[src/rtl/ann_pkg.sv]
// Shared constants and types for the neuron accumulate / sigmoid lookup path.
package ann_pkg;

  localparam int          FRAC_W   = 10;
  localparam logic [15:0] ONE_Q    = 16'h0400;
  localparam logic [7:0]  ADDR_SAT = 8'hFF;
  localparam int          SAT_MAG  = 8 << 20;

  typedef enum logic [1:0] {
    ACC,
    ADDR,
    OUT
  } state_t;

endpackage

[src/rtl/sig_addr_gen.sv]
// Converts the signed Q.20 accumulator into the sigmoid table's unsigned 4.4
// magnitude address plus a sign flag. Magnitudes of 8.0 and above (and the
// most negative accumulator value, which has no positive twin) saturate.
module sig_addr_gen #(
  parameter int ACC_W = 40
) (
  input  logic signed [ACC_W-1:0] acc,
  output logic                    neg,
  output logic [7:0]              addr
);

  import ann_pkg::*;

  localparam logic [ACC_W-1:0] MAX_NEG = {1'b1, {(ACC_W-1){1'b0}}};
  localparam logic [ACC_W-1:0] SAT_LIM = ACC_W'(SAT_MAG);

  logic [ACC_W-1:0] mag;
  logic             saturated;

  // Absolute value, saturation test and truncation of the fraction below 1/16.
  always_comb begin
    neg       = acc[ACC_W-1];
    mag       = neg ? $unsigned(-acc) : $unsigned(acc);
    saturated = ($unsigned(acc) == MAX_NEG) || (mag >= SAT_LIM);
    addr      = saturated ? ADDR_SAT : mag[23:16];
  end

endmodule

[src/rtl/neuron_mac_sig.sv]
// Neuron stage: accumulates bias + sum(x*w) over a packet, addresses an
// external sigmoid table with |sum|, and mirrors the table value for negative
// sums to produce one activation per packet on a valid/ready output.
module neuron_mac_sig #(
  parameter int ACC_W  = 40,
  parameter int FRAC_W = 10
) (
  input  logic               clk,
  input  logic               rst,
  input  logic               s_valid,
  output logic               s_ready,
  input  logic signed [15:0] s_x,
  input  logic signed [15:0] s_w,
  input  logic               s_last,
  input  logic signed [15:0] bias,
  output logic [7:0]         lut_addr,
  input  logic [15:0]        lut_sig,
  output logic               m_valid,
  input  logic               m_ready,
  output logic [15:0]        m_y
);

  import ann_pkg::*;

  state_t                  state;
  state_t                  state_next;
  logic signed [ACC_W-1:0] acc;
  logic                    first;
  logic                    neg;
  logic                    addr_neg;
  logic [7:0]              addr_comb;
  logic                    beat;
  logic                    out_done;
  logic signed [31:0]      x_ext;
  logic signed [31:0]      w_ext;
  logic signed [31:0]      prod;
  logic signed [ACC_W-1:0] base;
  logic signed [ACC_W-1:0] acc_sum;

  assign beat     = s_valid && s_ready;
  assign out_done = (state == OUT) && m_valid && m_ready;

  sig_addr_gen #(
    .ACC_W(ACC_W)
  ) u_addr_gen (
    .acc (acc),
    .neg (addr_neg),
    .addr(addr_comb)
  );

  // Multiply-accumulate arithmetic; the bias seeds the sum on a packet's first beat.
  always_comb begin
    x_ext   = 32'(s_x);
    w_ext   = 32'(s_w);
    prod    = x_ext * w_ext;
    base    = first ? (ACC_W'(bias) <<< FRAC_W) : acc;
    acc_sum = base + ACC_W'(prod);
  end

  // State register.
  always_ff @(posedge clk) begin
    if (rst) state <= ACC;
    else     state <= state_next;
  end

  // Next-state logic: accumulate until the last beat, one address cycle, then hold the result.
  always_comb begin
    state_next = state;
    case (state)
      ACC:     if (beat && s_last) state_next = ADDR;
      ADDR:    state_next = OUT;
      OUT:     if (m_valid && m_ready) state_next = ACC;
      default: state_next = ACC;
    endcase
  end

  // Input side only accepts beats while accumulating and never while in reset.
  always_comb begin
    s_ready = (state == ACC) && !rst;
  end

  // Accumulator and first-beat flag; cleared once the activation is taken.
  always_ff @(posedge clk) begin
    if (rst) begin
      acc   <= '0;
      first <= 1'b1;
    end else if (beat) begin
      acc   <= acc_sum;
      first <= 1'b0;
    end else if (out_done) begin
      acc   <= '0;
      first <= 1'b1;
    end
  end

  // Table address and sign are captured in the address cycle and held through output.
  always_ff @(posedge clk) begin
    if (rst) begin
      neg      <= 1'b0;
      lut_addr <= 8'h00;
    end else if (state == ADDR) begin
      neg      <= addr_neg;
      lut_addr <= addr_comb;
    end
  end

  // Result capture once the table output has settled, then hold until downstream takes it.
  always_ff @(posedge clk) begin
    if (rst) begin
      m_y     <= 16'h0000;
      m_valid <= 1'b0;
    end else if (state == OUT) begin
      if (!m_valid) begin
        m_y     <= neg ? (ONE_Q - lut_sig) : lut_sig;
        m_valid <= 1'b1;
      end else if (m_ready) begin
        m_valid <= 1'b0;
      end
    end
  end

endmodule

[config.mk]
export PLATFORM = asap7
export DESIGN_NAME = neuron_mac_sig
export DESIGN_NICKNAME = d
export VERILOG_FILES = /design/src/rtl/ann_pkg.sv /design/src/rtl/sig_addr_gen.sv /design/src/rtl/neuron_mac_sig.sv
export SDC_FILE = /design/constraint.sdc
export NUM_CORES = 1
export LEC_CHECK = 0
export BUFFER_PORTS_ARGS = -buffer_cell BUFx2_ASAP7_75t_R
export CAP_MARGIN = 15
export CORE_MARGIN = 1.5
export CORE_UTILIZATION = 55
export CORNER = TC
export DETAILED_ROUTE_END_ITERATION = 7
export PLACE_DENSITY = 0.75
export SKIP_LAST_GASP = 1
export SYNTH_ARGS = -nofsm -noshare
export SYNTH_HDL_FRONTEND = slang
export SYNTH_SLANG_ARGS = --single-unit
export TNS_END_PERCENT = 10
[constraint.sdc]
# times in ps, capacitances in fF
create_clock -name clk -period 1990 [get_ports clk]
set_clock_uncertainty 15 [all_clocks]
set_input_delay 398 -clock clk [delete_from_list [all_inputs] [get_ports clk]]
set_output_delay 398 -clock clk [all_outputs]
set_load 1 [all_outputs]
# Yosys cells after proc, flatten, opt, wreduce, memory -nomap -nowiden
# Cells that the tools add are included.
classes:
  n_addsub: 3
  mul: 1
  div: 0
  magnitude_cmp: 1
  eq_ne: 5
  shifts: 0
  n_mux: 13
  n_bitwise: 1
  n_reduce_logical: 12
op_table:
  columns: ["operator", "n"]
  rows:
  - ["$mux W40", 4]
  - ["$add A40 B32 Y40", 1]
  - ["$eq A40 B40 Y1 const B", 1]
  - ["$ge A40 B24 Y1 const B", 1]
  - ["$neg A40 Y40", 1]
  - ["$mul A16 B16 Y32", 1]
  - ["$mux W16", 1]
  - ["$sub A11 B16 Y16 const A", 1]
  - ["$mux W8", 1]
  - ["$logic_and A1 B1 Y1", 6]
  - ["$pmux W2 S3", 1]
  - ["$mux W1", 4]
  - ["$mux W2", 2]
  - ["$reduce_and A2 Y1", 2]
  - ["$eq A2 B1 Y1 const B", 1]
  - ["$eq A2 B2 Y1 const B", 1]
  - ["$logic_not A2 Y1", 1]
  - ["$ne A2 B1 Y1 const B", 1]
  - ["$ne A2 B2 Y1 const B", 1]
  - ["$reduce_bool A2 Y1", 1]
  - ["$logic_not A1 Y1", 1]
  - ["$logic_or A1 B1 Y1", 1]
  - ["$not A1 Y1", 1]
word_totals:
  register_bits: 69
  latch_bits: 0
  ramBits: 0
  rom_bits: 0
  input_bits: 69
  out_inout_bits: 26
  word_cells: 43
  mem_count: 0

# Logic depth before layout (Yosys ltp)
# Gate-level depths: netlist (run 1).
depth:
  ltp_word: 6
  mapped_depth: 26
  ltp_nobuf: 24

# Modules after synthesis
# From an unflattened synthesis (run 1), not the netlist that was laid out.
unflattened:
  hier_cells: 2266
  hier_area_um2: 244.988
by_module_without_submodules:
  columns: ["mod", "instances", "cells_each", "area_each_um2", "seq_area_each_um2"]
  rows:
  - ["neuron_mac_sig", 1, 2139, 231.428, 20.120]
  - ["sig_addr_gen", 1, 127, 13.559, 0.000]

# Least setup slack after synthesis (run 1)
# No wires, ideal clock.
synth_timing:
  path_kind: "input port to flip-flop"
  startpoint: "in s_w[1]"
  endpoint: "reg acc[39]"
  setup_time_ps: 6.3
  arrival_time_ps: 1262.4
  t_required_ps: 1968.7
  setup_slack_ps: 706.3
  stages: 22
  n_path_buf: 1
  cell_sequence: "BUFx2 -> XNOR2x2 -> XNOR2x2 -> AND2x2 -> AO21x1 -> AO32x1 -> NAND2x1 -> FAx1 -> INVx1 -> FAx1 -> FAx1 -> INVx1 -> FAx1 -> XOR2x2 -> AND3x1 -> AND3x1 -> AO21x1 -> AO211x2 -> AO21x1 -> AO21x1 -> XNOR2x2 -> AO32x1"
synth_via:
  elab_chain_cells: 3
synth_lines:
  columns: ["item", "line", "rtl"]
  rows:
  - ["start: declaration", "neuron_mac_sig.sv:13", "input logic signed [15:0] s_w,"]
  - ["$mul A16 B16 Y32", "neuron_mac_sig.sv:55", "prod = x_ext * w_ext;"]
  - ["$add A40 B32 Y40", "neuron_mac_sig.sv:57", "acc_sum = base + ACC_W'(prod);"]
  - ["$mux W40", "neuron_mac_sig.sv:87", "end else if (beat) begin"]
  - ["end signal: assignment", "neuron_mac_sig.sv:88", "acc <= acc_sum;"]
  - ["end: declaration", "neuron_mac_sig.sv:27", "logic signed [ACC_W-1:0] acc;"]
# No other way between the ends.
# A chain may end at the register's enable or synchronous reset.

# Final worst setup path (run 1)
# Ends and elaborated chain as after synthesis.

==> results of run 1 <==
[worst paths after layout]
check | endpoint | slack, ps | cells after the start
worst max-delay path | acc[39]$_SDFFE_PP0P_ | 644 | 22
worst min-delay path | m_valid$_SDFFE_PP0P_ | 45 | 1
worst max register to register | acc[33]$_SDFFE_PP0P_ | 976 | 26
worst min register to register | m_valid$_SDFFE_PP0P_ | 45 | 1
[per-layer routing]
metal	vias to the layer above	GRT usage
M7	-	0
M6	0	0
M5	0	0.0123
M4	75	0.0199
M3	1028	0.218
M2	9327	0.254
M1	5817	-
[critical path, cell delays in order]
cell     delay (ps)
BUFx2            42
XNOR2x2          51
XNOR2x2          31
AND2x2           39
AO21x1           23
AO32x1           28
NAND2x1          19
FAx1            158
INVx1            55
FAx1             82
FAx1             60
INVx1            22
FAx1             87
XOR2x2           60
AND3x1           33
AND3x1           27
AO21x1           17
AO211x2          25
AO21x1           28
AO21x1           25
XNOR2x2          34
AO32x1           30
[layout make-up]
class                           count  share of cell area
Clock inverter                      3             0.00109
Timing Repair Buffer               99              0.0303
Inverter                          589               0.107
Multi-Input combinational cell   1402               0.751
Sequential cell                    69              0.0838
Tap cell                          150              0.0182
Clock buffer                       13             0.00807
[synth_stat cells, drive strengths merged]
cell type / count / area, um^2
AND4: 15 / 1.53
OA21: 58 / 5.92
FA: 298 / 60.8
BUF: 97 / 7.14
AOI21: 14 / 1.63
OR2: 46 / 4.02
NAND2: 86 / 7.52
OR3: 41 / 3.59
DFFHQN: 69 / 20.1
OR4: 8 / 0.816
AND3: 35 / 3.06
AO32: 23 / 2.68
AO211: 1 / 0.233
OA211: 56 / 6.53
AOI22: 1 / 0.146
INV: 589 / 25.8
OR5: 5 / 0.583
AO221: 4 / 0.583
AOI211: 2 / 0.350
AND5: 8 / 0.933
NOR3: 2 / 0.452
OA31: 4 / 0.875
NOR2: 57 / 4.99
MAJ: 40 / 5.25
AND2: 295 / 25.9
AO21: 74 / 6.49
XNOR2: 100 / 16.1
XOR2: 94 / 15.1
OA22: 2 / 0.292
OAI21: 27 / 3.15
OAI22: 3 / 0.437
OA221: 1 / 0.233
AO22: 2 / 0.277
[cell families (layout without fill, tap and decap cells)]
group,after synthesis,after routing,synth area share
buffers and inverters,686,704,0.141
AO/OA/AOI/OAI,272,272,0.128
AND/OR/NAND/NOR,598,598,0.229
flip-flops,69,69,0.0862
XOR/XNOR,194,194,0.134
adder cells (fa/ha/maj),338,338,0.283
[stage by stage]
step | setup WS [ps] | std cells | instance area [um^2]
global placement | 607 | 2309 | 238
global route | 615 | 2325 | 240
detailed placement | 589 | 2309 | 238
CTS | 653 | 2325 | 240
finish | 644 | 2325 | 240
floorplan | 706 | 2157 | 233
[sequential cells by signal, summed over array words and instances, names as in the netlist]
register	cells
acc	40
m_y	16
lut_addr	8
state	2
first	1
m_valid	1
neg	1
==> PnR_summary.wiki, run 1 <==
{| class="wikitable"
! Metric !! Value
|-
| Status || completed
|-
| Fin. Hold Viols || 0
|-
| Final period utilization || 0.676
|-
| Share of final-layout standard cells stronger than drive strength 1 || 0.372
|-
| Type of element launching the critical path || primary input
|-
| Sum of routed wire length over all layers || between 4 and 5 mm
|-
| Clock tree sinks || 69
|-
| Slew Limit Fails || 0
|-
| Total via count in the routed design || 16200
|-
| Period minus WS final || 1346 ps
|-
| Total setup buffers inserted after CTS || 0
|-
| Most frequent cells in the layout || 589 x INVx1, 298 x FAx1, 294 x AND2x2, 96 x BUFx2, 95 x XNOR2x2
|-
| Critical path class || primary input to flop
|-
| Most frequent standard cell in the layout excluding fill and tap cells || INVx1
|-
| Worst hold start || m_valid$_SDFFE_PP0P_
|-
| Maximum capacitance violations || 0
|-
| Detail-routed net length per standard cell || between 2 and 2.5 um
|-
| DRC Markers || 0
|-
| Clock slew at reported path FFs || 25 ps
|-
| Number of nets in the layout || between 2000 and 3000
|-
| Clock tree from TritonCTS || built
|-
| Syn_nets || 2524
|-
| Hold-fix buffers, CTS || 0
|-
| Worst hold margin || 45.4 ps
|-
| Largest fanout on the critical path || 21
|-
| Layout Area Growth over Synthesis || 2.88%
|-
| Core Box Area || between 400 and 500 um^2
|-
| Combined area of the multi-input logic cells || 180 um^2
|-
| Root buffer cell || BUFx4
|-
| Post-layout utilization of the core || 0.577
|-
| Rows || 75
|-
| Combined area of all synthesized cells || roughly 230 um^2
|-
| Endpoint kind of the worst setup timing path || flop
|-
| Syn Area/Cell || 0.108 um^2
|-
| Pin count of the biggest net entering global routing || 47
|-
| DR pass1 iterations || 4
|-
| Htree depth || 3
|-
| Number of setup violations in the final report || 0
|-
| Warning count from the yosys run || 1
|-
| Data arrival, critical path || 1388 ps
|-
| Number of buffers inserted during clock tree synthesis || 9
|-
| M2 Wirelength || 1.68 mm
|-
| Total negative setup slack || 0 ps
|-
| Proportion of synthesized chip area in sequential cells || 0.0862
|-
| Die height || about 24 um
|-
| Number of input and output port buffers inserted || 94
|-
| Final weighted congestion in routability-driven placement || just over 0.6
|-
| Half-perimeter wire length after placement || 4.01 mm
|-
| Filler cells || 2234
|-
| Detail-routed via count per cell || between 6 and 7
|-
| Via count of the first global-routing pass || 15800
|-
| Yosys cell types || 40
|-
| Number of resized instances in the post-cts repair step || 0
|-
| Number of nets still failing antenna checks after routing || 0
|-
| DIE AREA || 557 um^2
|-
| Global-route wire length before repair || 7.79 mm
|-
| Type of the worst min-delay path || flop to flop
|-
| Number of synthesized register bits || 69
|-
| Global-route total usage across every layer || 0.104
|-
| Worst Tran Pin Value || 265 ps
|-
| Relative slew slack || 0.171
|-
| Starting Density || 0.560
|-
| Antenna Cells || 0
|-
| Width of the die || 23.6 um
|-
| Data required time at the worst endpoint || 2032 ps
|-
| Highest Clock Rate || 0.743 GHz
|-
| Startpoint of the worst setup timing path || s_w[1]
|-
| Reg area || ~20 um^2
|-
| Insertion delay to the later sink of the worst-skew pair || 64 ps
|-
| Post-synthesis cell count || 2157
|-
| Highest metal layer with signal wires || M5
|-
| Boundary Pins || 95
|-
| 1st-iter DRT viols || approximately 390
|-
| Unrepaired setup endpoints after global routing || false
|-
| M4 wirelength from detailed routing || 566 um
|-
| Routed length on M3 || 2.37 mm
|-
| Overflow left after global routing || 0
|-
| Maximum buffer depth of the clock tree || 2
|-
| R2R Path Start || first$_SDFFE_PP1P_
|}
Power of run 1 is left out: the tool's default activity adds up to more than one toggle a clock period on the data nets, which glitch-free logic cannot reach.
==> run 2: changes to the inputs <==
--- a/config.mk
+++ b/config.mk
@@ -5,13 +5,14 @@
 export SDC_FILE = /design/constraint.sdc
 export NUM_CORES = 1
 export LEC_CHECK = 0
+export ABC_AREA = 1
 export BUFFER_PORTS_ARGS = -buffer_cell BUFx2_ASAP7_75t_R
 export CAP_MARGIN = 15
 export CORE_MARGIN = 1.5
 export CORE_UTILIZATION = 55
 export CORNER = TC
 export DETAILED_ROUTE_END_ITERATION = 7
-export PLACE_DENSITY = 0.75
+export PLACE_DENSITY = 0.78
 export SKIP_LAST_GASP = 1
 export SYNTH_ARGS = -nofsm -noshare
 export SYNTH_HDL_FRONTEND = slang
==> constraint.sdc (replaced) <==
# times in ps, capacitances in fF
create_clock -name clk -period 1080 [get_ports clk]
set_clock_uncertainty 15 [all_clocks]
set_input_delay 216 -clock clk [delete_from_list [all_inputs] [get_ports clk]]
set_output_delay 216 -clock clk [all_outputs]
set_load 1 [all_outputs]
==> run 2 against run 1 <==
  * Sequential share of layout area decreased by 0.38 points
  * Register-to-register slack got worse by 730 ps
  * Die area increased by 3.8%
  * Setup slack got worse by 560 ps
  * Cell area increased by 4.8%
  * Synthesized cell count increased by 7.0%
  * Area after synthesis increased by 4.4%
  * Via count increased by 3.1%
  * Highest routed layer is now M7
==> PnR_summary.wiki, run 2 <==
{| class="wikitable"
! Metric !! Value
|-
| Status || completed
|-
| Total via count in the routed design || 16800 (+3.1%)
|-
| Final weighted congestion in routability-driven placement || 0.604 (about the same)
|-
| Relative slew slack || 0.275 (+0.104)
|-
| Sum of routed wire length over all layers || 4.61 mm (-1.7%)
|-
| Period minus WS final || 995 ps
|-
| Overflow left after global routing || 0 (unchanged)
|-
| Number of buffers inserted during clock tree synthesis || 9 (unchanged)
|-
| Boundary Pins || 95 (unchanged)
|-
| Largest register by flop count || acc
|-
| Die height || 24.1 um (+1.9%)
|-
| Endpoint kind of the worst setup timing path || flop
|-
| Number of setup violations in the final report || 0 (unchanged)
|-
| Clock tree from TritonCTS || built
|-
| Insertion delay to the later sink of the worst-skew pair || 66 ps (about the same)
|-
| Starting Density || 0.558 (-0.00218)
|-
| Final period utilization || 0.922
|-
| Data arrival, critical path || 1027 ps (-361 ps)
|-
| Total negative setup slack || 0 ps (unchanged)
|-
| Layout Area Growth over Synthesis || 3.31%
|-
| Number of nets still failing antenna checks after routing || 0 (unchanged)
|-
| Area share of the largest cell type after synthesis || 0.249 (-0.0110)
|-
| Global-route wire length before repair || 7.85 mm (+0.76%)
|-
| Half-perimeter wire length after placement || 4.12 mm (+2.7%)
|-
| Highest Clock Rate || around 1.0 GHz
|-
| Slew Limit Fails || 0 (unchanged)
|-
| 1st-iter DRT viols || 385 (-0.77%)
|-
| Core Box Area || 437 um^2 (+4.8%)
|-
| Clock tree sinks || 69 (unchanged)
|-
| Max reg flops || 40 (unchanged)
|-
| Htree depth || 3 (unchanged)
|-
| Hold-fix buffers, CTS || 0 (unchanged)
|-
| M2 Wirelength || 1.69 mm (+0.36%)
|-
| Number of resized instances in the post-cts repair step || 0 (unchanged)
|-
| Largest fanout on the critical path || 18 (-14%)
|-
| Via count of the first global-routing pass || 16500 (+4.9%)
|-
| Most frequent standard cell in the layout excluding fill and tap cells || INVx1
|-
| Fin. Hold Viols || 0 (unchanged)
|-
| Rows || 77 (+2.7%)
|-
| Cell type with the largest total area after synthesis || FAx1
|-
| Main flop type after synthesis || DFFHQNx1
|-
| Count leader, synth || INVx1
|-
| Type of the worst min-delay path || flop to flop
|-
| Combined area of all synthesized cells || 244 um^2 (+4.4%)
|-
| Unrepaired setup endpoints after global routing || false
|-
| Global-route total usage across every layer || 0.0989 (-0.00516)
|-
| Root buffer cell || BUFx4
|-
| Clock slew at reported path FFs || 25 ps (about the same)
|-
| Filler cells || 2197 (-1.7%)
|-
| Warning count from the yosys run || 1 (unchanged)
|-
| Most numerous cell types in the synthesized netlist || 625 x INVx1, 324 x AND2x2, 298 x FAx1
|-
| Maximum buffer depth of the clock tree || 2 (unchanged)
|-
| Syn_nets || 2675 (+6.0%)
|-
| Routed length on M3 || 2.35 mm (-0.76%)
|-
| Number of synthesized register bits || 69 (unchanged)
|-
| DRC Markers || 0 (unchanged)
|-
| Post-synthesis cell count || 2308 (+7.0%)
|-
| Worst Tran Pin Value || 232 ps (-33.2 ps)
|-
| M4 wirelength from detailed routing || 483 um (-15%)
|-
| Highest metal layer with signal wires || M7
|-
| Number of input and output port buffers inserted || 94 (unchanged)
|-
| DIE AREA || 579 um^2 (+3.8%)
|-
| Post-layout utilization of the core || 0.577 (about the same)
|-
| Share of final-layout standard cells stronger than drive strength 1 || 0.303 (-0.0691)
|-
| Maximum capacitance violations || 0 (unchanged)
|-
| Pin count of the biggest net entering global routing || 40 (-15%)
|-
| Registers with the most flip-flops || acc x40, m_y x16, lut_addr x8
|-
| Proportion of synthesized chip area in sequential cells || 0.0825 (-0.00364)
|-
| Detail-routed net length per standard cell || 1.85 um (-8.5%)
|-
| Type of element launching the critical path || primary input
|-
| Number of nets in the layout || 2706 (+6.7%)
|-
| Detail-routed via count per cell || 6.71 (-4.0%)
|-
| Critical path class || primary input to flop
|-
| Cells taking the most area after synthesis || FAx1 25%, AND2x2 12%, INVx1 11%
|-
| Antenna Cells || 0 (unchanged)
|-
| Syn Area/Cell || 0.106 um^2 (-2.4%)
|-
| Yosys cell types || 41 (+2.5%)
|-
| Total setup buffers inserted after CTS || 0 (unchanged)
|-
| DR pass1 iterations || 4 (unchanged)
|-
| Most frequent cells in the layout || 624 x INVx1, 324 x AND2x2, 298 x FAx1, 167 x XOR2x2, 151 x NOR2x1
|-
| Data required time at the worst endpoint || 1112 ps (-920 ps)
|-
| Width of the die || 24.1 um (+1.9%)
|-
| Post-synthesis async set-or-reset flop share || 0 (unchanged)
|}
-- run 2: routing by layer --
| metal | GRT usage | vias to the layer above |
|---|---|---|
| M7 | 0.000576 | - |
| M6 | 0 | 2 |
| M5 | 0.0136 | 2 |
| M4 | 0.0157 | 77 |
| M3 | 0.208 | 1003 |
| M2 | 0.242 | 9507 |
| M1 | - | 6166 |
-- run 2: final cells by class --
class / instances / area (um^2) / area share
inverters: 626 / 27.4 / 0.109
repair buffers: 106 / 7.90 / 0.0314
flip-flops and latches: 69 / 20.1 / 0.0799
clock buffers: 12 / 1.76 / 0.00700
clock inverters: 4 / 0.598 / 0.00237
multi-input cells: 1527 / 190 / 0.753
well taps: 154 / 4.49 / 0.0178
-- run 2: metrics by stage --
stage                     cells  hold WS, ps  worst slack, ps  cell area [um^2]
final                      2498         51.3             84.6               252
after global routing       2498         53.2             44.3               252
after CTS                  2498         51.7             86.8               252
after floorplan            2308         49.4             1.46               244
after global placement     2482         51.1             32.1               250
after detailed placement   2482         51.8             21.4               250
-- run 2: logic make-up (layout without fill, tap and decap cells) --
logic type,after synthesis,in the layout,synth area share
compound gates,344,344,0.145
flops,69,69,0.0825
fa+ha+maj,303,303,0.252
simple gates,690,690,0.254
xor+xnor,190,190,0.125
buf+inv,712,748,0.140
-- run 2: final timing paths --
kind | start | end | slack, ps | depth (start not counted)
worst max-delay path | s_x[15] | acc[37]$_SDFFE_PP0P_ | 85 | 24
worst min-delay path | lut_addr[1]$_SDFFE_PP0P_ | lut_addr[1]$_SDFFE_PP0P_ | 51 | 2
worst max register to register | first$_SDFFE_PP1P_ | acc[38]$_SDFFE_PP0P_ | 244 | 21
worst min register to register | lut_addr[1]$_SDFFE_PP0P_ | lut_addr[1]$_SDFFE_PP0P_ | 51 | 2
-- run 2: critical path: stages --
cell,delay [ps]
BUFx2,39
AND2x2,40
XOR2x2,38
NOR2x1,10
AO21x2,38
INVx1,21
FAx1,56
INVx1,45
FAx1,53
INVx1,20
FAx1,64
FAx1,51
INVx1,21
FAx1,70
XOR2x2,46
AO21x1,27
AO21x1,26
AO21x1,25
NAND2x1,21
NAND3x1,15
AOI21x1,21
OA21x2,27
OAI21x1,11
AOI21x1,16
Power of run 2 is left out for the same reason.
==> run 3: changes to the inputs <==
--- a/config.mk
+++ b/config.mk
@@ -14,6 +14,7 @@
 export DETAILED_ROUTE_END_ITERATION = 7
 export PLACE_DENSITY = 0.78
 export SKIP_LAST_GASP = 1
+export SLEW_MARGIN = 20
 export SYNTH_ARGS = -nofsm -noshare
 export SYNTH_HDL_FRONTEND = slang
 export SYNTH_SLANG_ARGS = --single-unit
==> constraint.sdc (replaced) <==
# times in ps, capacitances in fF
create_clock -name clk -period 1080 [get_ports clk]
set_clock_uncertainty 15 [all_clocks]
set_input_delay 108 -clock clk [delete_from_list [all_inputs] [get_ports clk]]
set_output_delay 108 -clock clk [all_outputs]
set_load 1 [all_outputs]
==> run 3 against run 2 <==
  * Wire length down 0.41%
  * Worst hold slack worse by 6.5 ps
  * Die area unchanged
  * Setup slack better by 36 ps
  * Cell count shrank 0.16%
  * Via count shrank 0.82%
  * Critical path type unchanged
==> PnR_summary.wiki, run 3 (synthesized netlist as in run 2, its figures left out) <==
{| class="wikitable"
! Metric !! Value
|-
| Status || completed
|-
| Pin count of the biggest net entering global routing || 40 (unchanged)
|-
| Share of final-layout standard cells stronger than drive strength 1 || 0.300 (-0.00247)
|-
| Clock tree sinks || 69 (unchanged)
|-
| Layout Area Growth over Synthesis || 3.03%
|-
| Final cell count without fillers || 2494 (-0.16%)
|-
| R2R Path Start || first$_SDFFE_PP1P_
|-
| Detail-routed net length per standard cell || 1.84 um (-0.25%)
|-
| Filler cells || 2331 (+6.1%)
|-
| Period minus WS final || 959 ps (-36.4 ps)
|-
| Startpoint of the worst setup timing path || s_x[15]
|-
| Data arrival, critical path || 991 ps (-36 ps)
|-
| Sum of routed wire length over all layers || 4.59 mm (-0.41%)
|-
| Number of resized instances in the post-cts repair step || 0 (unchanged)
|-
| Grt M2 use || 0.240 (-0.00143)
|-
| Slew Limit Fails || 0 (unchanged)
|-
| Antenna Cells || 0 (unchanged)
|-
| Starting Density || 0.558 (unchanged)
|-
| End point of the critical path || acc[37]$_SDFFE_PP0P_
|-
| Total via count in the routed design || 16600 (-0.82%)
|-
| Global-route total usage across every layer || 0.0989 (about the same)
|-
| Reg2reg setup slack || 246 ps (+2 ps)
|-
| Max reg flops || 40 (unchanged)
|-
| Length in cells of the worst reg-to-reg path || 21 (unchanged)
|-
| DIE AREA || 579 um^2 (unchanged)
|-
| Type of element launching the critical path || primary input
|-
| Type of the worst min-delay path || primary input to flop
|-
| Insertion delay to the later sink of the worst-skew pair || 64 ps (-2 ps)
|-
| M4 Use GR || 0.0171 (+0.00139)
|-
| Root buffer cell || BUFx4
|-
| Reg area || 20.1 um^2 (unchanged)
|-
| DRC Markers || 0 (unchanged)
|-
| Number of nets in the layout || 2703 (-0.11%)
|-
| Htree depth || 3 (unchanged)
|-
| Hold-fix buffers, CTS || 0 (unchanged)
|-
| Unrepaired setup endpoints after global routing || false
|-
| Number of setup violations in the final report || 0 (unchanged)
|-
| Number of nets still failing antenna checks after routing || 0 (unchanged)
|-
| Largest fanout on the critical path || 18 (unchanged)
|-
| Relative slew slack || 0.270 (-0.00513)
|-
| 1st-iter DRT viols || 319 (-17%)
|-
| Total negative setup slack || 0 ps (unchanged)
|-
| Final period utilization || 0.888 (-0.0337)
|-
| Most frequent standard cell in the layout excluding fill and tap cells || INVx1
|-
| Critical path class || primary input to flop
|-
| Maximum capacitance violations || 0 (unchanged)
|-
| Global-route wire length before repair || 7.87 mm (+0.31%)
|-
| Critical path cell sequence || BUFx2 -> AND2x2 -> AND2x2 -> NOR2x1 -> INVx1 -> XOR2x2 -> INVx1 -> FAx1 -> INVx1 -> FAx1 -> FAx1 -> INVx1 -> FAx1 -> XOR2x2 -> AND2x2 -> AO21x1 -> AO21x1 -> NAND2x1 -> NAND3x1 -> AOI21x1 -> OA21x2 -> OAI21x1 -> AOI21x1
|-
| Rows || 77 (unchanged)
|-
| Slowest library cell on the worst path || FAx1
|-
| Most frequent cells in the layout || 625 x INVx1, 324 x AND2x2, 298 x FAx1, 167 x XOR2x2, 152 x NOR2x1
|-
| Final weighted congestion in routability-driven placement || 0.608 (+0.58%)
|-
| Clock tree from TritonCTS || built
|-
| Overflow left after global routing || 0 (unchanged)
|-
| Slowest cell delay on critical path || 91 ps (+21 ps)
|-
| Fin. Hold Viols || 0 (unchanged)
|-
| Boundary Pins || 95 (unchanged)
|-
| DR pass1 iterations || 6 (+2)
|-
| Detail-routed via count per cell || 6.66 (-0.66%)
|-
| Combined area of the multi-input logic cells || 189 um^2 (about the same)
|-
| Highest Clock Rate || 1.04 GHz (+3.8%)
|-
| Worst Tran Pin Value || 234 ps (+1.64 ps)
|-
| Maximum buffer depth of the clock tree || 2 (unchanged)
|-
| Width of the die || 24.1 um (unchanged)
|-
| Via count of the first global-routing pass || 16500 (-0.060%)
|-
| Total setup buffers inserted after CTS || 0 (unchanged)
|-
| Die height || 24.1 um (unchanged)
|-
| Fraction of M3 tracks used by global routing || 0.207 (-0.000354)
|-
| Registers with the most flip-flops || acc x40, m_y x16, lut_addr x8
|-
| Data required time at the worst endpoint || 1112 ps (about the same)
|-
| Busiest grt layer || M2
|-
| RR Endpoint || acc[39]$_SDFFE_PP0P_
|-
| Core Box Area || 437 um^2 (unchanged)
|-
| Dpl cells || 2479 (-0.12%)
|-
| Largest register by flop count || acc
|-
| Clock slew at reported path FFs || 24 ps (about the same)
|-
| Endpoint kind of the worst setup timing path || flop
|-
| Half-perimeter wire length after placement || 4.14 mm (+0.40%)
|-
| Number of input and output port buffers inserted || 94 (unchanged)
|-
| Number of buffers inserted during clock tree synthesis || 9 (unchanged)
|}
## run 3: changes by cell type in the layout (fill, tap and decap cells not counted)
cell          previous run  this run
AO21x1                 147       148
AO21x2                   2         1
NOR2x1                 151       152
NOR2x2                   1         0
BUFx3                   12         9
CKINVDCx5p33             1         0
INVx1                  624       625
INVx2                    1         0
## run 3: routing by layer
layer / vias up / wire length, um
M3: 959 / 2330
M7: - / 1
M2: 9438 / 1670
M6: 2 / 0
M5: 2 / 95
M4: 68 / 491
M1: 6151 / -
## run 3: worst min path at each step
stage	startpoint	slack (ps)	cells after the start	to
after floorplan	lut_addr[0]$_SDFFE_PP0P_	49	2	lut_addr[0]$_SDFFE_PP0P_
after global placement	lut_addr[7]$_SDFFE_PP0P_	51	2	lut_addr[7]$_SDFFE_PP0P_
after detailed placement	lut_addr[2]$_SDFFE_PP0P_	51	2	lut_addr[2]$_SDFFE_PP0P_
after CTS	s_last	43	2	state[0]$_SDFFE_PP0P_
after global routing	s_last	40	2	state[0]$_SDFFE_PP0P_
final	s_last	45	2	state[0]$_SDFFE_PP0P_
## run 3: final cells by class
cell class                      count  share of cell area
Tap cell                          154              0.0179
Multi-Input combinational cell   1527               0.754
Clock buffer                       12             0.00702
Clock inverter                      3             0.00110
Timing Repair Buffer              103              0.0304
Sequential cell                    69              0.0802
Inverter                          626               0.109
## run 3: worst max-delay path: cells and delay by family
| kind | cells | cell delay [ps] |
|---|---|---|
| buffers and inverters | 5 | 167 |
| and+or+nand+nor | 6 | 168 |
| AOI/OAI and AO/OA | 6 | 121 |
| xor gates and xnor gates | 2 | 111 |
| adders and majority gates | 4 | 303 |
## run 3: per-stage QoR
| stage | hold slack (ps) | worst slack [ps] | cell area (um^2) | util |
|---|---|---|---|---|
| floorplan | 49.4 | 86.2 | 244 | - |
| global placement | 51.2 | 74.5 | 249 | 0.571 |
| detailed placement | 51.5 | 54.2 | 249 | 0.571 |
| CTS | 42.7 | 119 | 251 | 0.575 |
| global route | 40.5 | 76.8 | 251 | 0.575 |
| finish | 44.9 | 121 | 251 | 0.575 |
Power of run 3 is left out for the same reason.
